--- src/rtl/mod_seq_pkg.sv ---
// Shared types and the modular step function for the mod-N sequence lock checker.
package mod_seq_pkg;

    typedef enum logic [1:0] {
        HUNT    = 2'd0,
        ACQUIRE = 2'd1,
        LOCKED  = 2'd2
    } stateT;

    localparam int DEF_MODULUS = 20;
    localparam int DEF_STEP    = 6;
    localparam int NEXT_W      = 16;

    // Wide intermediate so x+step never wraps before the modulus fold.
    function automatic logic [NEXT_W-1:0] mod_next(input logic [NEXT_W-1:0] x,
                                                   input logic [NEXT_W-1:0] step,
                                                   input logic [NEXT_W-1:0] modulus);
        logic [NEXT_W-1:0] s;
        s = x + step;
        return (s >= modulus) ? (s - modulus) : s;
    endfunction

endpackage

--- src/rtl/mod_step_add.sv ---
// Combinational next(x) = (x+STEP) mod MODULUS for the lock checker.
module mod_step_add
    import mod_seq_pkg::*;
#(
    parameter int DATA_W  = 5,
    parameter int MODULUS = DEF_MODULUS,
    parameter int STEP    = DEF_STEP
) (
    input  logic [DATA_W-1:0] x,
    output logic [DATA_W-1:0] y
);

    assign y = DATA_W'(mod_next(NEXT_W'(x), NEXT_W'(STEP), NEXT_W'(MODULUS)));

endmodule

--- config.mk ---
export PLATFORM = ihp-sg13g2
export DESIGN_NAME = mod_step_add
export DESIGN_NICKNAME = d
export VERILOG_FILES = /design/src/rtl/mod_seq_pkg.sv /design/src/rtl/mod_step_add.sv
export SDC_FILE = /design/constraint.sdc
export NUM_CORES = 1
export LEC_CHECK = 0
export ABC_AREA = 1
export BUFFER_PORTS_ARGS = -buffer_cell sg13g2_buf_1
export CAP_MARGIN = 15
export CORE_AREA = 18 18 81 84
export DETAILED_ROUTE_END_ITERATION = 16
export DIE_AREA = 0 0 99 102
export PLACE_DENSITY_LB_ADDON = 0.08
export RECOVER_POWER = 25
export SLEW_MARGIN = 20
export SYNTH_ARGS = -nofsm -noshare
export SYNTH_HDL_FRONTEND = slang
export SYNTH_SLANG_ARGS = --single-unit
--- constraint.sdc ---
create_clock -name vclk -period 0.8
set_input_delay 0.08 -clock vclk [all_inputs]
set_output_delay 0.08 -clock vclk [all_outputs]
set_load 0.02 [all_outputs]
### Word level (Yosys, flattened, before mapping)

Cells that the tools add are included.

| storage, ports and cells | value |
|---|---|
| flip-flop bits (word level) | 0 |
| bits of input ports | 5 |
| logic and storage cells | 4 |

| operators by class | value |
|---|---|
| add/subtract/negate cells | 2 |
| order comparisons | 1 |
| muxes and demuxes | 1 |

Operator list:

| operator | number |
|---|---|
| $add A5 B3 Y6 const B | 1 |
| $ge A6 B5 Y1 const B | 1 |
| $mux W5 | 1 |
| $sub A5 B5 Y5 const B | 1 |

### Longest topological paths before layout

| logic depth | value |
|---|---|
| word-level depth | 3 |
| mapped depth | 5 |

### Worst setup path after synthesis

OpenSTA, ideal clock, no wires.

| path | value |
|---|---|
| path type | in2out |
| start | input port x[2] |
| end | output port y[4] |
| data arrival time | 0.364 ns |
| required time | 0.720 ns |
| slack | 0.356 ns |
| stages | 4 |
| buffers on the path | 0 |
| path through | nand2_2 -> nand2_2 -> nand2_1 -> a21oi_1 |

| on the way | value |
|---|---|
| cells in the longest elaborated chain, start to end | 3 |
| elaborated cells on any way between the ends | 4 |
| classes of those cells | add/sub (2); order compare (1); mux (1) |

RTL lines:

| what | RTL line | RTL |
|---|---|---|
| start: declaration | mod_step_add.sv:9 | `input logic [DATA_W-1:0] x,` |
| $add A5 B3 Y6 * | mod_seq_pkg.sv:19 | `s = x + step;` |
| $sub A5 B5 Y5 / $ge A6 B5 Y1 (equally long branches) | mod_seq_pkg.sv:20 | `return (s >= modulus) ? (s - modulus) : s;` |
| $mux W5 * | mod_seq_pkg.sv:20 |  |
| end: declaration | mod_step_add.sv:10 | `output logic [DATA_W-1:0] y` |

Every way passes the cells marked *; elsewhere a longest branch is shown, timed or not.

### Final worst setup path

| path | value |
|---|---|
| start | input port x[1] |
| end | output port y[4] |

The elaborated chain is that of the path after synthesis.

==> impl_metrics.yaml <==
power:
  power_density_nw_per_um2: 248
  sw_frac_of_total: 0.641
  p_comb_mw: 0.0515
  leakage_nw: 237
  p_sw_mw: 0.0332
  pwr-share-seq: 0
  power_leader: "combinational cells"
  peakVddDrop_v: 0.00131
  comb_power_share: 0.995
  internal_power_mw: 0.0183
  pg_seq_mw: 0
detailed_routing:
  drtPass1Iterations: 2
  vias: 127
  wl_um: 612
  remaining_drc_errors: 0
  ant_nets: 0
  wl_per_cell_um: 24.5
  viasPerCell: 5.08
  drt-initial-drc-count: 25
sta:
  timing.slew.headroom: 0.956
  finalHoldViolCount: 0
  worst_slack_ns: 0.141
  drv_fanout: 0
  fin_tns_setup_ns: 0
  finalSetupViolCount: 0
  worst_slew_pin_slew_ns: 0.111
  grt_setup_unrepaired: "false"
  slew_violations: 0
  fin_crit_sh: 0.823
  min_period_ns: 0.659
  fmax_mhz: 1520
die:
  die_width_um: 99
  core_area_um2: 4010
  n_tap_cell: 0
  rows: 17
  die_h_um: 102
  start_util: 0.0394
  die_area_um2: 10100
  ioPinCount: 10
synth:
  ys_seq_area_frac: 0
  syn_nets: 23
  netlist_area_um2: 158
  synthDistinctLibCells: 9
  synth_top_area_share: 0.230
  yosysTopAreaCell: "nand2_1"
  synth_area_leaders: "nand2_1 (23%), nand3_1 (23%), nand2_2 (14%)"
  synthCells: 18
  syn_avg_cell_area_um2: 8.77
  yosysWarnings: 0
layout:
  seq_cell_count: 0
  layoutNonFillerInstCount: 25
  syn2layout_area_growth_pct: 32.2
  seqCellArea_um2: 0
  final_util: 0.0520
  antenna_cells: 0
  clkbuf_count: 0
  stdcell_area_um2: 209
  nets: 32
  drive_above_1_share: 0.160
  final_common_cell: "buf_1"
  final_cell_mix: "buf_1 (8), nand2_1 (5), nand3_1 (4)"
setup_path:
  worst-path-max-fanout: 4
  cpMaxStageDelayCell: "buf_1"
  cp_num_buf_inv: 2
  crit_arrival_ns: 0.58
  cp_slowest_stage_delay_ns: 0.14
  path_class: "in -> out"
  path_delay_family: "buffers and inverters"
  required_ns: 0.72
  end_kind: "output pin"
  crit_path_start_kind: "primary input"
  crit_chain: "buf_1 > nand2_2 > nand2_2 > nand2_1 > a21oi_1 > buf_1"
grt:
  grtUsageTotal: 0.00876
  grt_pass1_wl_um: 950
  grt_max_degree: 5
  antenna_found_initial: 0
  grt_pass1_vias: 140
  overflow: 0
clock_tree:
  cts-resized-gates: 0
  ctsHoldBuffers: 0
  cts_setup_buffers: 0
flow_run:
  drv_cap: 0
place:
  place_area_um2: 209
  io_buffers: 8
  gp_congestion: 0.477
  dp_cells: 25
  pre_cts_ws_ns: 0.134
hold_path:
  hold_path.class: "in -> out"
status:
  status: "finished clean"
==> path summary, 6_finish.rpt <==
path	endpoint	slack [ns]	startpoint	depth (start not counted)
setup / recovery	y[4]	0.14	x[1]	6
hold / removal	y[0]	0.16	x[0]	0
==> per-stage QoR <==
step                power [mW]  hold slack [ns]
floorplan               0.0325            0.199
global placement        0.0514            0.164
detailed placement      0.0516            0.164
CTS                     0.0517            0.164
global route            0.0585            0.163
finish                  0.0517            0.161
==> layout make-up <==
class	count	area [um^2]
fillers	317	3800
multi-input cells	14	132
repair buffers	8	58.1
inverters	3	18.1
==> power groups by stage <==
stage,sequential (mW),clock [mW],combinational (mW)
floorplan,0,0,0.0325
detailed placement,0,0,0.0516
global route,0,0,0.0585
CTS,0,0,0.0517
global placement,0,0,0.0514
==> routing by layer <==
metal,GRT usage,wire length (um),share of wire
Metal5,0,0,0
Metal4,0,0,0
Metal3,0.0242,534,0.87
Metal2,0.00893,78,0.13
==> cell usage after synthesis <==
library cell / count
inv_1: 2
nand2_2: 2
nand2_1: 5
a21oi_1: 1
xnor2_1: 1
nand2b_2: 1
inv_2: 1
buf_1: 1
nand3_1: 4
==> cell families after synthesis <==
| kind of cell | synth area share |
|---|---|
| AOI/OAI and AO/OA | 0.0575 |
| xor gates and xnor gates | 0.0920 |
| buffers and inverters | 0.161 |
| and+or+nand+nor | 0.690 |
(Power assumes the default switching activity.)
